<file path="src/rtl/alu_bcd_pkg.sv">
// alu_bcd_pkg: shared BCD constants and converter state type
package alu_bcd_pkg;
   localparam int DIG_W = 4;
   localparam logic [DIG_W-1:0] BCD_MAX     = 4'd9;
   localparam logic [DIG_W-1:0] CORR_THRESH = 4'd8;
   localparam logic [DIG_W-1:0] CORR_SUB    = 4'd3;
   typedef enum logic [1:0] {IDLE, CONV, DONE} bcd2bin_state_t;
endpackage

</file>
<file path="src/rtl/bcd_digit_correct.sv">
// bcd_digit_correct: reverse double-dabble digit fix-up (d>=8 ? d-3 : d)
module bcd_digit_correct
   import alu_bcd_pkg::*;
(
   input  logic [DIG_W-1:0] d,
   output logic [DIG_W-1:0] q
);
   assign q = (d >= CORR_THRESH) ? d - CORR_SUB : d;
endmodule

</file>
<file path="src/rtl/bcd_to_binary_converter.sv">
// bcd_to_binary_converter: sequential BCD-to-binary conversion, one iteration per clock.
// Optional input digit check enabled by defining BCD2BIN_DIGIT_CHECK_EN.
module bcd_to_binary_converter
   import alu_bcd_pkg::*;
#(
   parameter int NDIG  = 3,
   parameter int BIN_W = 8
) (
   input  logic                  clk,
   input  logic                  rst,
   input  logic                  in_valid,
   output logic                  in_ready,
   input  logic [DIG_W*NDIG-1:0] bcd_in,
   output logic                  out_valid,
   input  logic                  out_ready,
   output logic [BIN_W-1:0]      bin_out,
   output logic                  ovf,
   output logic                  err_digit,
   output logic                  busy
);
   localparam int BW = DIG_W * NDIG;
   localparam int SW = BW + BIN_W;
   localparam int CW = $clog2(BIN_W);

   bcd2bin_state_t state, state_n;
   logic [SW-1:0]  sreg, sreg_n, shifted;
   logic [BW-1:0]  corr;
   logic [CW-1:0]  cnt, cnt_n;

   assign shifted = sreg >> 1;

   for (genvar g = 0; g < NDIG; g++) begin : g_corr
      bcd_digit_correct u_corr (
         .d(shifted[BIN_W + g*DIG_W +: DIG_W]),
         .q(corr[g*DIG_W +: DIG_W])
      );
   end

`ifdef BCD2BIN_DIGIT_CHECK_EN
   logic err, err_n, bad;

   // flag any incoming digit above 9
   always_comb begin
      bad = 1'b0;
      for (int i = 0; i < NDIG; i++)
         if (bcd_in[i*DIG_W +: DIG_W] > BCD_MAX) bad = 1'b1;
   end
`endif

   // state and datapath registers
   always_ff @(posedge clk or posedge rst) begin
      if (rst) begin
         state <= IDLE;
         sreg  <= '0;
         cnt   <= '0;
`ifdef BCD2BIN_DIGIT_CHECK_EN
         err   <= 1'b0;
`endif
      end else begin
         state <= state_n;
         sreg  <= sreg_n;
         cnt   <= cnt_n;
`ifdef BCD2BIN_DIGIT_CHECK_EN
         err   <= err_n;
`endif
      end
   end

   // next-state: load on accept, shift-and-correct in CONV, hold in DONE
   always_comb begin
      state_n = state;
      sreg_n  = sreg;
      cnt_n   = cnt;
`ifdef BCD2BIN_DIGIT_CHECK_EN
      err_n   = err;
`endif
      case (state)
         IDLE: if (in_valid) begin
            sreg_n  = {bcd_in, {BIN_W{1'b0}}};
            cnt_n   = '0;
            state_n = CONV;
`ifdef BCD2BIN_DIGIT_CHECK_EN
            err_n   = bad;
`endif
         end
         CONV: begin
            sreg_n  = {corr, shifted[BIN_W-1:0]};
            cnt_n   = cnt + 1'b1;
            state_n = (cnt == CW'(BIN_W-1)) ? DONE : CONV;
         end
         DONE: state_n = out_ready ? IDLE : DONE;
         default: state_n = IDLE;
      endcase
   end

   assign in_ready  = (state == IDLE);
   assign out_valid = (state == DONE);
   assign busy      = !in_ready;

`ifdef BCD2BIN_DIGIT_CHECK_EN
   assign err_digit = out_valid & err;
   assign bin_out   = (out_valid && !err) ? sreg[BIN_W-1:0] : '0;
   assign ovf       = out_valid & !err & (|sreg[SW-1:BIN_W]);
`else
   assign err_digit = 1'b0;
   assign bin_out   = out_valid ? sreg[BIN_W-1:0] : '0;
   assign ovf       = out_valid & (|sreg[SW-1:BIN_W]);
`endif
endmodule
</file>
<file path="config.mk">
export PLATFORM = ihp-sg13g2
export DESIGN_NAME = bcd_to_binary_converter
export DESIGN_NICKNAME = d
export VERILOG_FILES = /design/src/rtl/alu_bcd_pkg.sv /design/src/rtl/bcd_digit_correct.sv /design/src/rtl/bcd_to_binary_converter.sv
export SDC_FILE = /design/constraint.sdc
export NUM_CORES = 1
export LEC_CHECK = 0
export BUFFER_PORTS_ARGS = -buffer_cell sg13g2_buf_4
export CAP_MARGIN = 20
export CELL_PAD_IN_SITES_DETAIL_PLACEMENT = 1
export CELL_PAD_IN_SITES_GLOBAL_PLACEMENT = 2
export CORE_ASPECT_RATIO = 0.6
export CORE_MARGIN = 17
export CORE_UTILIZATION = 30
export DETAILED_ROUTE_END_ITERATION = 6
export HOLD_SLACK_MARGIN = 0.1
export PLACE_DENSITY = 0.71
export SETUP_SLACK_MARGIN = 0.15
export SLEW_MARGIN = 20
export SYNTH_ARGS = -nofsm -noshare
export SYNTH_HDL_FRONTEND = slang
export SYNTH_HIERARCHICAL = 1
export SYNTH_SLANG_ARGS = --single-unit
</file>
<file path="constraint.sdc">
create_clock -name clk -period 1.1 [get_ports clk]
set_clock_uncertainty 0.15 [all_clocks]
set_input_delay 0.22 -clock clk [delete_from_list [all_inputs] [get_ports clk]]
set_output_delay 0.22 -clock clk [all_outputs]
set_load 0.01 [all_outputs]
</file>
======== Word-level counts from Yosys, hierarchy flattened ========
Cells that the tools add are included.
Widths: inputs -> output; s select.
word-level totals
  register bits after elaboration ......... 25
  latch bits .............................. 0
  RAM bits ................................ 0
  bits in read-only memories .............. 0
  output and inout port bits .............. 13
  memories ................................ 0
operators by class
  add/sub/neg operators ................... 4
  multipliers ............................. 0
  divide/modulo/power cells ............... 0
  order comparisons ....................... 3
  eq/ne operators ......................... 4
  shifts and indexed selects .............. 0
  mux-type cells .......................... 12
  bitwise logic cells ..................... 1
  reduce and logical (&&, ||, !) cells .... 5
operator list
  cell                 number
  $pmux 20 s2          1
  $mux 20              1
  $mux 4               3
  $reduce_or 12->1     1
  $ge 4x4->1 const B   2
  $mux 8               1
  $sub 4x2->4 const B  2
  $mux 2               3
  $pmux 2 s3           1
  $pmux 3 s2           1
  $ge 3x4->1 const B   1
  $sub 3x2->4 const B  1
  $add 3x1->3 const B  1
  $eq 3x3->1 const B   1
  $mux 3               1
  $eq 2x1->1 const B   1
  $eq 2x2->1 const B   1
  $logic_not 2->1      1
  $ne 2x2->1 const B   1
  $reduce_and 2->1     1
  $reduce_bool 2->1    1
  $and 1x1->1          1
  $logic_not 1->1      1

======== Longest topological paths before layout ========
Gate-level depths: netlist of the first run.
  word-level depth ........................ 3
  gate-level depth with buffers ........... 5
  depth with buffers taken out ............ 5

======== By module ========
The synthesis of the first run kept the hierarchy.
by module, submodules not included
  module                   times used  cells an instance  area an instance (um^2)  seq. area each (um^2)
  bcd_to_binary_converter  1           110                2280.7                   1224.7
  bcd_digit_correct        3           8                  92.5                     0.0

======== Worst setup path after synthesis of the first run ========
No wires, ideal clock.
  path kind ............................... register -> output
  from .................................... reg state[1]
  to ...................................... out bin_out[0]
  data arrival time ....................... 0.662 ns
  required time ........................... 0.730 ns
  setup slack ............................. 0.068 ns
  stages on the path, launching flop included .. 4
  path buffers ............................ 1
  path through ............................ dfrbpq_1 > nor2b_1 > buf_1 > and2_1
between the ends
  cells in the longest elaborated chain, start to end .. 2
RTL lines
  what                      line                            source
  start: declaration        bcd_to_binary_converter.sv:25   bcd2bin_state_t state, state_n;
  start signal: assignment  bcd_to_binary_converter.sv:60   state <= state_n;
  $eq 2x2->1                bcd_to_binary_converter.sv:97   assign out_valid = (state == DONE);
  named net out_valid       bcd_to_binary_converter.sv:14   output logic out_valid,
  $mux 8                    bcd_to_binary_converter.sv:106  assign bin_out = out_valid ? sreg[BIN_W-1:0] : '0;
  end: declaration          bcd_to_binary_converter.sv:16   output logic [BIN_W-1:0] bin_out,
The timed path passes the listed nets, and every way through them passes these cells.

======== Worst setup path after layout of the first run ========
  from .................................... reg state[1]
  to ...................................... out bin_out[3]
between the ends
  cells in the longest elaborated chain, start to end .. 2
RTL lines
  what        line
  $eq 2x2->1  bcd_to_binary_converter.sv:97
  $mux 8      bcd_to_binary_converter.sv:106
Every way passes these cells.

==> flow_summary_export.csv, run 1 <==
group,metric,value,unit
outcome,outcome,"complete, but fails checks",
outcome,violations,"negative setup slack",
finish,fin_nets,215,
pwr,power.leakage,0.292,µW
finish,final_layout_size_suffix_gt1_share,37.5,%
timing,max_slew_margin,93.9,%
route,ant_nets,0,
synthesis,syn_area_per_cell,19.1,µm²
finish,layout_common_cells,"26 x mux2_1, 25 x buf_4, 19 x and2_1, 18 x dfrbpq_1, 18 x buf_8",
worst_setup_path,worstSetupPathType,"flop to output port",
die,core-area,8070,µm²
timing,rsz0062_at_grt,"yes",
global_routing,grt_max_degree,9,
worst_setup_path,crit_slowest_cell,"dfrbpq_2",
worst_setup_path,required,0.73,ns
timing,hold_violations,0,
synthesis,ys_types,24,
worst_setup_path,critPathMaxStageDelay,0.21,ns
timing,timing.final.crit_share,111,%
global_routing,antenna_found_initial,0,
global_routing,grt.overflow.total,0,
worst_setup_path,endpoint,"bin_out[3]",
route,wl_metal4,64,µm
finish,finalInstanceArea,3710,µm²
timing,fmax,0.819,GHz
worst_setup_path,path_buf_inv,2,
clocking,htreeDepth,2,
clocking,cts-root-buf,"buf_4",
global_routing,grt_usage,4.72,%
global_routing,grt_pass1_wl,8.42,mm
route,vias,1114,
die,taps,0,
die,die_h,106,µm
finish,antenna_cells,0,
route,wl_per_cell,27.5,µm
route,drt-metal2-wl,3.26,mm
synthesis,ys_seq_elements,25,
synthesis,synthCells,134,
route,drc,0,
synthesis,ys_seq_area_share,47.9,%
route,wl,5.50,mm
route,wl_metal3,2.17,mm
timing,slew_viol_final,0,
route,drt_first_pass_iters,4,
worst_setup_path,cp_top_family,"simple AND/OR/NAND/NOR gates",
place,place.port_buffers,27,
synthesis,synth_area_leader_cell,"dfrbpq_1",
clocking,cts_tree,"done",
die,start_util,31.7,%
timing,fin_setup_tns,-1.86,ns
die,die-area,16200,µm²
place,place_area,3140,µm²
pwr,ir_drop,9.86,mV
synthesis,ys_warn_count,6,
global_routing,grt_pass1_vias,1201,
clocking,cts.sinks,25,
worst_setup_path,rrSetupSlack,-0.08,ns
timing,tightest_slew,0.153,ns
synthesis,syn_area,2560,µm²
clocking,clk_pin_slew,0.05,ns
worst_setup_path,crit_fanout,8,
pwr,finalPower,4710,µW
worst_setup_path,end_kind,"output port",
worst_setup_path,critPathLaunch,"state[1]",
clocking,clk_latency,0.20,ns
clocking,cts_buffers,5,
die,ios,29,
worst_setup_path,worst_r2r_endpoint,"sreg[15]",
worst_setup_path,worstRegToRegCells,6,
synthesis,synth_xor_area_share,5.11,%
pwr,cellPowerDensity,1270,nW/µm²
timing,hold_ws,0.111,ns
timing,fin_crit,1.22,ns
timing,fanout_violations,0,
route,routed_via_density,5.57,
synthesis,synth-compound-area-share,9.22,%
timing,finalSetupViolCount,30,
worst_setup_path,cp_cell_sequence,"nor2b_2 > buf_8 > and2_1 > buf_4",
finish,final_common_cell,"mux2_1",
worst_setup_path,cp.depth,4,
timing,fin_ws,-0.122,ns
finish,syn2layout_area_growth,44.9,%
synthesis,yosys.area.top_type_share,47.9,%
synthesis,synthTopCellsByArea,"dfrbpq_1 48%, mux2_1 18%, and2_1 6.7%, a21o_1 4.0%, xor2_1 3.4%",
worst_setup_path,arrival,0.85,ns
job,maxCapViolCount,0,
synthesis,synth_comb_area_leader,"multiplexers",
worst_setup_path,r2r-start,"state[1]",
finish,utilization,46.0,%
die,die_x,153,µm
die,fp-row-count,18,
worst_setup_path,startpoint_type,"flop",
clocking,cts.path.max_buffers,2,
synthesis,synthSimpleGateAreaFrac,13.5,%
route,drt_iter0_markers,45,
place,dp_hpwl,4.04,mm
finish,nFillCells,518,
synthesis,muxShareOfSynthArea,18.4,%
min_path,hold_path_class,"input pin to asynchronous set/reset pin",
place,place_congestion,0.454,
## routing by layer
layer   track usage (%)  share of wire, %
Metal2             13.1                59
Metal3             6.69                40
Metal4                0               1.2
Metal5                0                 0
## Yosys cell counts (all sizes together)
| cell | number |
|---|---|
| a21o | 8 |
| a21oi | 8 |
| and2 | 19 |
| buf | 7 |
| dfrbpq | 25 |
| inv | 7 |
| mux2 | 26 |
| nand2 | 3 |
| nand3 | 2 |
| nand3b | 1 |
| nor2 | 6 |
| nor2b | 3 |
| nor4 | 3 |
| o21ai | 5 |
| or2 | 1 |
| tielo | 1 |
| xnor2 | 3 |
| xor2 | 6 |
## final cells by class
cell class / count / area [µm²] / area share, %
inverters: 7 / 56.2 / 1.52
multi-input cells: 94 / 1240 / 33.4
clock inverters: 3 / 16.3 / 0.441
clock buffers: 5 / 72.6 / 1.96
tie cells: 4 / 29.0 / 0.783
repair buffers: 62 / 1060 / 28.5
flip-flops and latches: 25 / 1240 / 33.4
## power breakdown
part	total (µW)	internal (µW)	switching [µW]
combinational	2200	1410	795
sequential	2110	1870	242
clock	393	177	216
## kinds of logic (layout without fill, tap and decap cells)
kind of cell / after synthesis / after routing
and+or+nand+nor: 38 / 38
muxes: 26 / 26
DFF: 25 / 25
AOI/OAI and AO/OA: 21 / 21
buffers and inverters: 14 / 77
xor gates and xnor gates: 9 / 9
other: 1 / 4
## metrics by stage
step	setup WS (ns)	instances
2_1_floorplan	0.104	137
3_3_place_gp	0.0106	180
3_5_place_dp	-0.0366	180
4_1_cts	-0.109	197
5_1_grt	-0.200	200
6_report	-0.122	200
## repair_timing
action | in CTS | in global routing
setup buffers | 8 | 3
setup endpoints to repair | 35 | 36
hold endpoints to repair | 1 | 0
resized for setup | 30 | 16
hold buffers | 1 | 0
pin swaps | 8 | 9
## worst min path at each step
stage,start,to,slack (ns)
6_report,rst,cnt[2],0.11
5_1_grt,rst,cnt[2],0.11
4_1_cts,rst,sreg[5],0.11
2_1_floorplan,sreg[0],sreg[0],0.14
3_5_place_dp,sreg[0],sreg[0],0.15
3_3_place_gp,sreg[0],sreg[0],0.15
## registers in the layout (all words and copies together) (netlist names)
| name | cells |
|---|---|
| cnt | 3 |
| sreg | 20 |
| state | 2 |
(Power assumes the default switching activity.)
==> run 2: changes to the inputs <==
PLACE_DENSITY = 0.68   (was 0.71)
SETUP_SLACK_MARGIN = 0.3   (was 0.15)
clock period = 1.3 ns   (was 1.1 ns; I/O delays follow)
==> run 2 against run 1 <==
Hold slack better by 0.053 ns. Critical path depth unchanged. Total power down 21%. Highest routed layer unchanged. Clock-buffer cell count unchanged. Final area down 5.7%. Global-route usage down 0.14 points. Clock power down 19%. Sequential share of layout area up 2.3 points. Cell count unchanged. Non-clock buffer count unchanged. The run now ends clean.
==> flow_summary_export.csv, run 2 (synthesized netlist as in run 1, its figures left out) <==
group,metric,value,unit
outcome,outcome,"finished clean",
place,dp_hpwl,3.73,mm
route,vias,1096,
place,place_congestion,0.466,
finish,top_register,"sreg",
timing,fanout_violations,0,
route,wl,5.04,mm
route,routed_via_density,5.48,
pwr,power.leakage,0.297,µW
worst_setup_path,worstSetupPathType,"flop to output port",
timing,fin_crit,1.21,ns
worst_setup_path,crit_slowest_cell,"dfrbpq_2",
timing,fin_setup_tns,0,ns
route,ant_nets,0,
global_routing,grt.overflow.total,0,
finish,layout_common_cells,"26 x mux2_1, 24 x buf_4, 24 x buf_1, 17 x and2_1, 15 x buf_8",
worst_setup_path,startpoint_type,"flop",
global_routing,antenna_found_initial,0,
route,drc,0,
timing,max_slew_margin,91.0,%
worst_setup_path,arrival,0.80,ns
die,die-area,16200,µm²
clocking,cts.path.max_buffers,2,
die,die_x,153,µm
worst_setup_path,end_kind,"output port",
timing,rsz0062_at_grt,"yes",
finish,final_layout_size_suffix_gt1_share,35.0,%
place,place.port_buffers,27,
timing,hold_violations,0,
worst_setup_path,critPathMaxStageDelay,0.20,ns
die,die_h,106,µm
finish,stdcell_count,200,
timing,hold_ws,0.164,ns
route,drt-metal2-wl,2.62,mm
finish,largest_register_ffs,20,
timing,tightest_slew,0.226,ns
worst_setup_path,required,0.89,ns
min_path,hold_path_class,"flop to flop",
finish,antenna_cells,0,
clocking,cts-root-buf,"buf_4",
die,start_util,31.7,%
die,ios,29,
finish,syn2layout_area_growth,36.6,%
finish,utilization,43.3,%
timing,finalSetupViolCount,0,
place,dp_cells,172,
global_routing,grt_pass1_wl,8.19,mm
die,core-area,8070,µm²
global_routing,grt_pass1_vias,1275,
pwr,cellPowerDensity,1070,nW/µm²
job,maxCapViolCount,0,
pwr,ir_drop,9.78,mV
timing,slew_viol_final,0,
finish,multi_input_area,1230,µm²
timing,fmax,0.824,GHz
route,drt_first_pass_iters,4,
route,wl_per_cell,25.2,µm
timing,timing.final.crit_share,93.4,%
clocking,cts_buffers,5,
finish,final_common_cell,"mux2_1",
route,drt_iter0_markers,68,
worst_setup_path,cp_cell_sequence,"nor4_2 > nand3_1 > and2_1 > buf_4",
pwr,finalPower,3730,µW
route,wl_metal3,2.35,mm
global_routing,grt_max_degree,9,
clocking,htreeDepth,2,
worst_setup_path,rrSetupSlack,0.10,ns
finish,fin_nets,215,
clocking,clk_latency,0.20,ns
die,taps,0,
finish,largest_registers,"sreg: 20 flops, cnt: 3 flops, state: 2 flops",
die,fp-row-count,18,
clocking,clk_pin_slew,0.05,ns
clocking,cts.sinks,25,
worst_setup_path,crit_fanout,2,
global_routing,grt_usage,4.58,%
finish,ff_latch_area,1250,µm²
clocking,cts_tree,"done",
route,wl_metal4,68,µm
finish,nFillCells,552,
[run 2: cell types whose count changed in the layout (fill, tap and decap cells not counted), moves of 2 or more]
cell and change:
dfrbpq_1 -5, and2_2 +2, dfrbpq_2 +5, a21oi_1 +2
buf_8 -3, a21oi_2 -2, buf_16 -4, and2_1 -2
buf_1 +9
[run 2: metrics by stage]
stage	area [µm²]	setup slack, ns
final	3490	0.0859
after global routing	3490	0.0257
after CTS	3420	0.0718
after detailed placement	3020	0.108
after global placement	3020	0.148
after floorplan	2590	0.281
[run 2: cell type report]
cell class                 count  area share, %
sequential                    25           35.7
inverter                       7           1.61
multi-input combinational     94           35.1
timing repair buffer          62           24.2
clock buffer                   5           2.08
tie                            4          0.831
clock inverter                 3          0.467
[run 2: metal layers]
metal | vias to the layer above | track usage (%) | share of wire (%)
Metal1 | 597 | - | -
Metal2 | 485 | 11.4 | 52
Metal3 | 14 | 7.46 | 47
Metal4 | 0 | 0 | 1.3
Metal5 | - | 0 | 0
[run 2: power by group]
part	switching [µW]	internal, µW	total [µW]
registers	181	1590	1780
logic	632	998	1630
clock network	171	149	320
total	983	2740	3730
[run 2: path summary, 6_finish.rpt]
kind	start	end	depth (start not counted)
setup / recovery	sreg[14]	ovf	4
hold / removal	sreg[0]	sreg[0]	1
setup reg to reg	state[0]	sreg[10]	6
hold reg to reg	sreg[0]	sreg[0]	1
max in group asynchronous	rst	cnt[0]	3
min in group asynchronous	rst	sreg[5]	2
[run 2: critical path, delay by kind of cell, from the launching register on]
family / cells / cell delay, ns
and+or+nand+nor: 3 / 0.34
DFF: 1 / 0.20
buffers and inverters: 1 / 0.08
[run 2: repair_timing]
action,CTS,global route
setup buffers,15,4
gates resized for setup,32,7
pin swaps,4,5
setup endpoints to repair,32,36
gates cloned,0,0
hold buffers,1,0
hold endpoints to repair,1,0
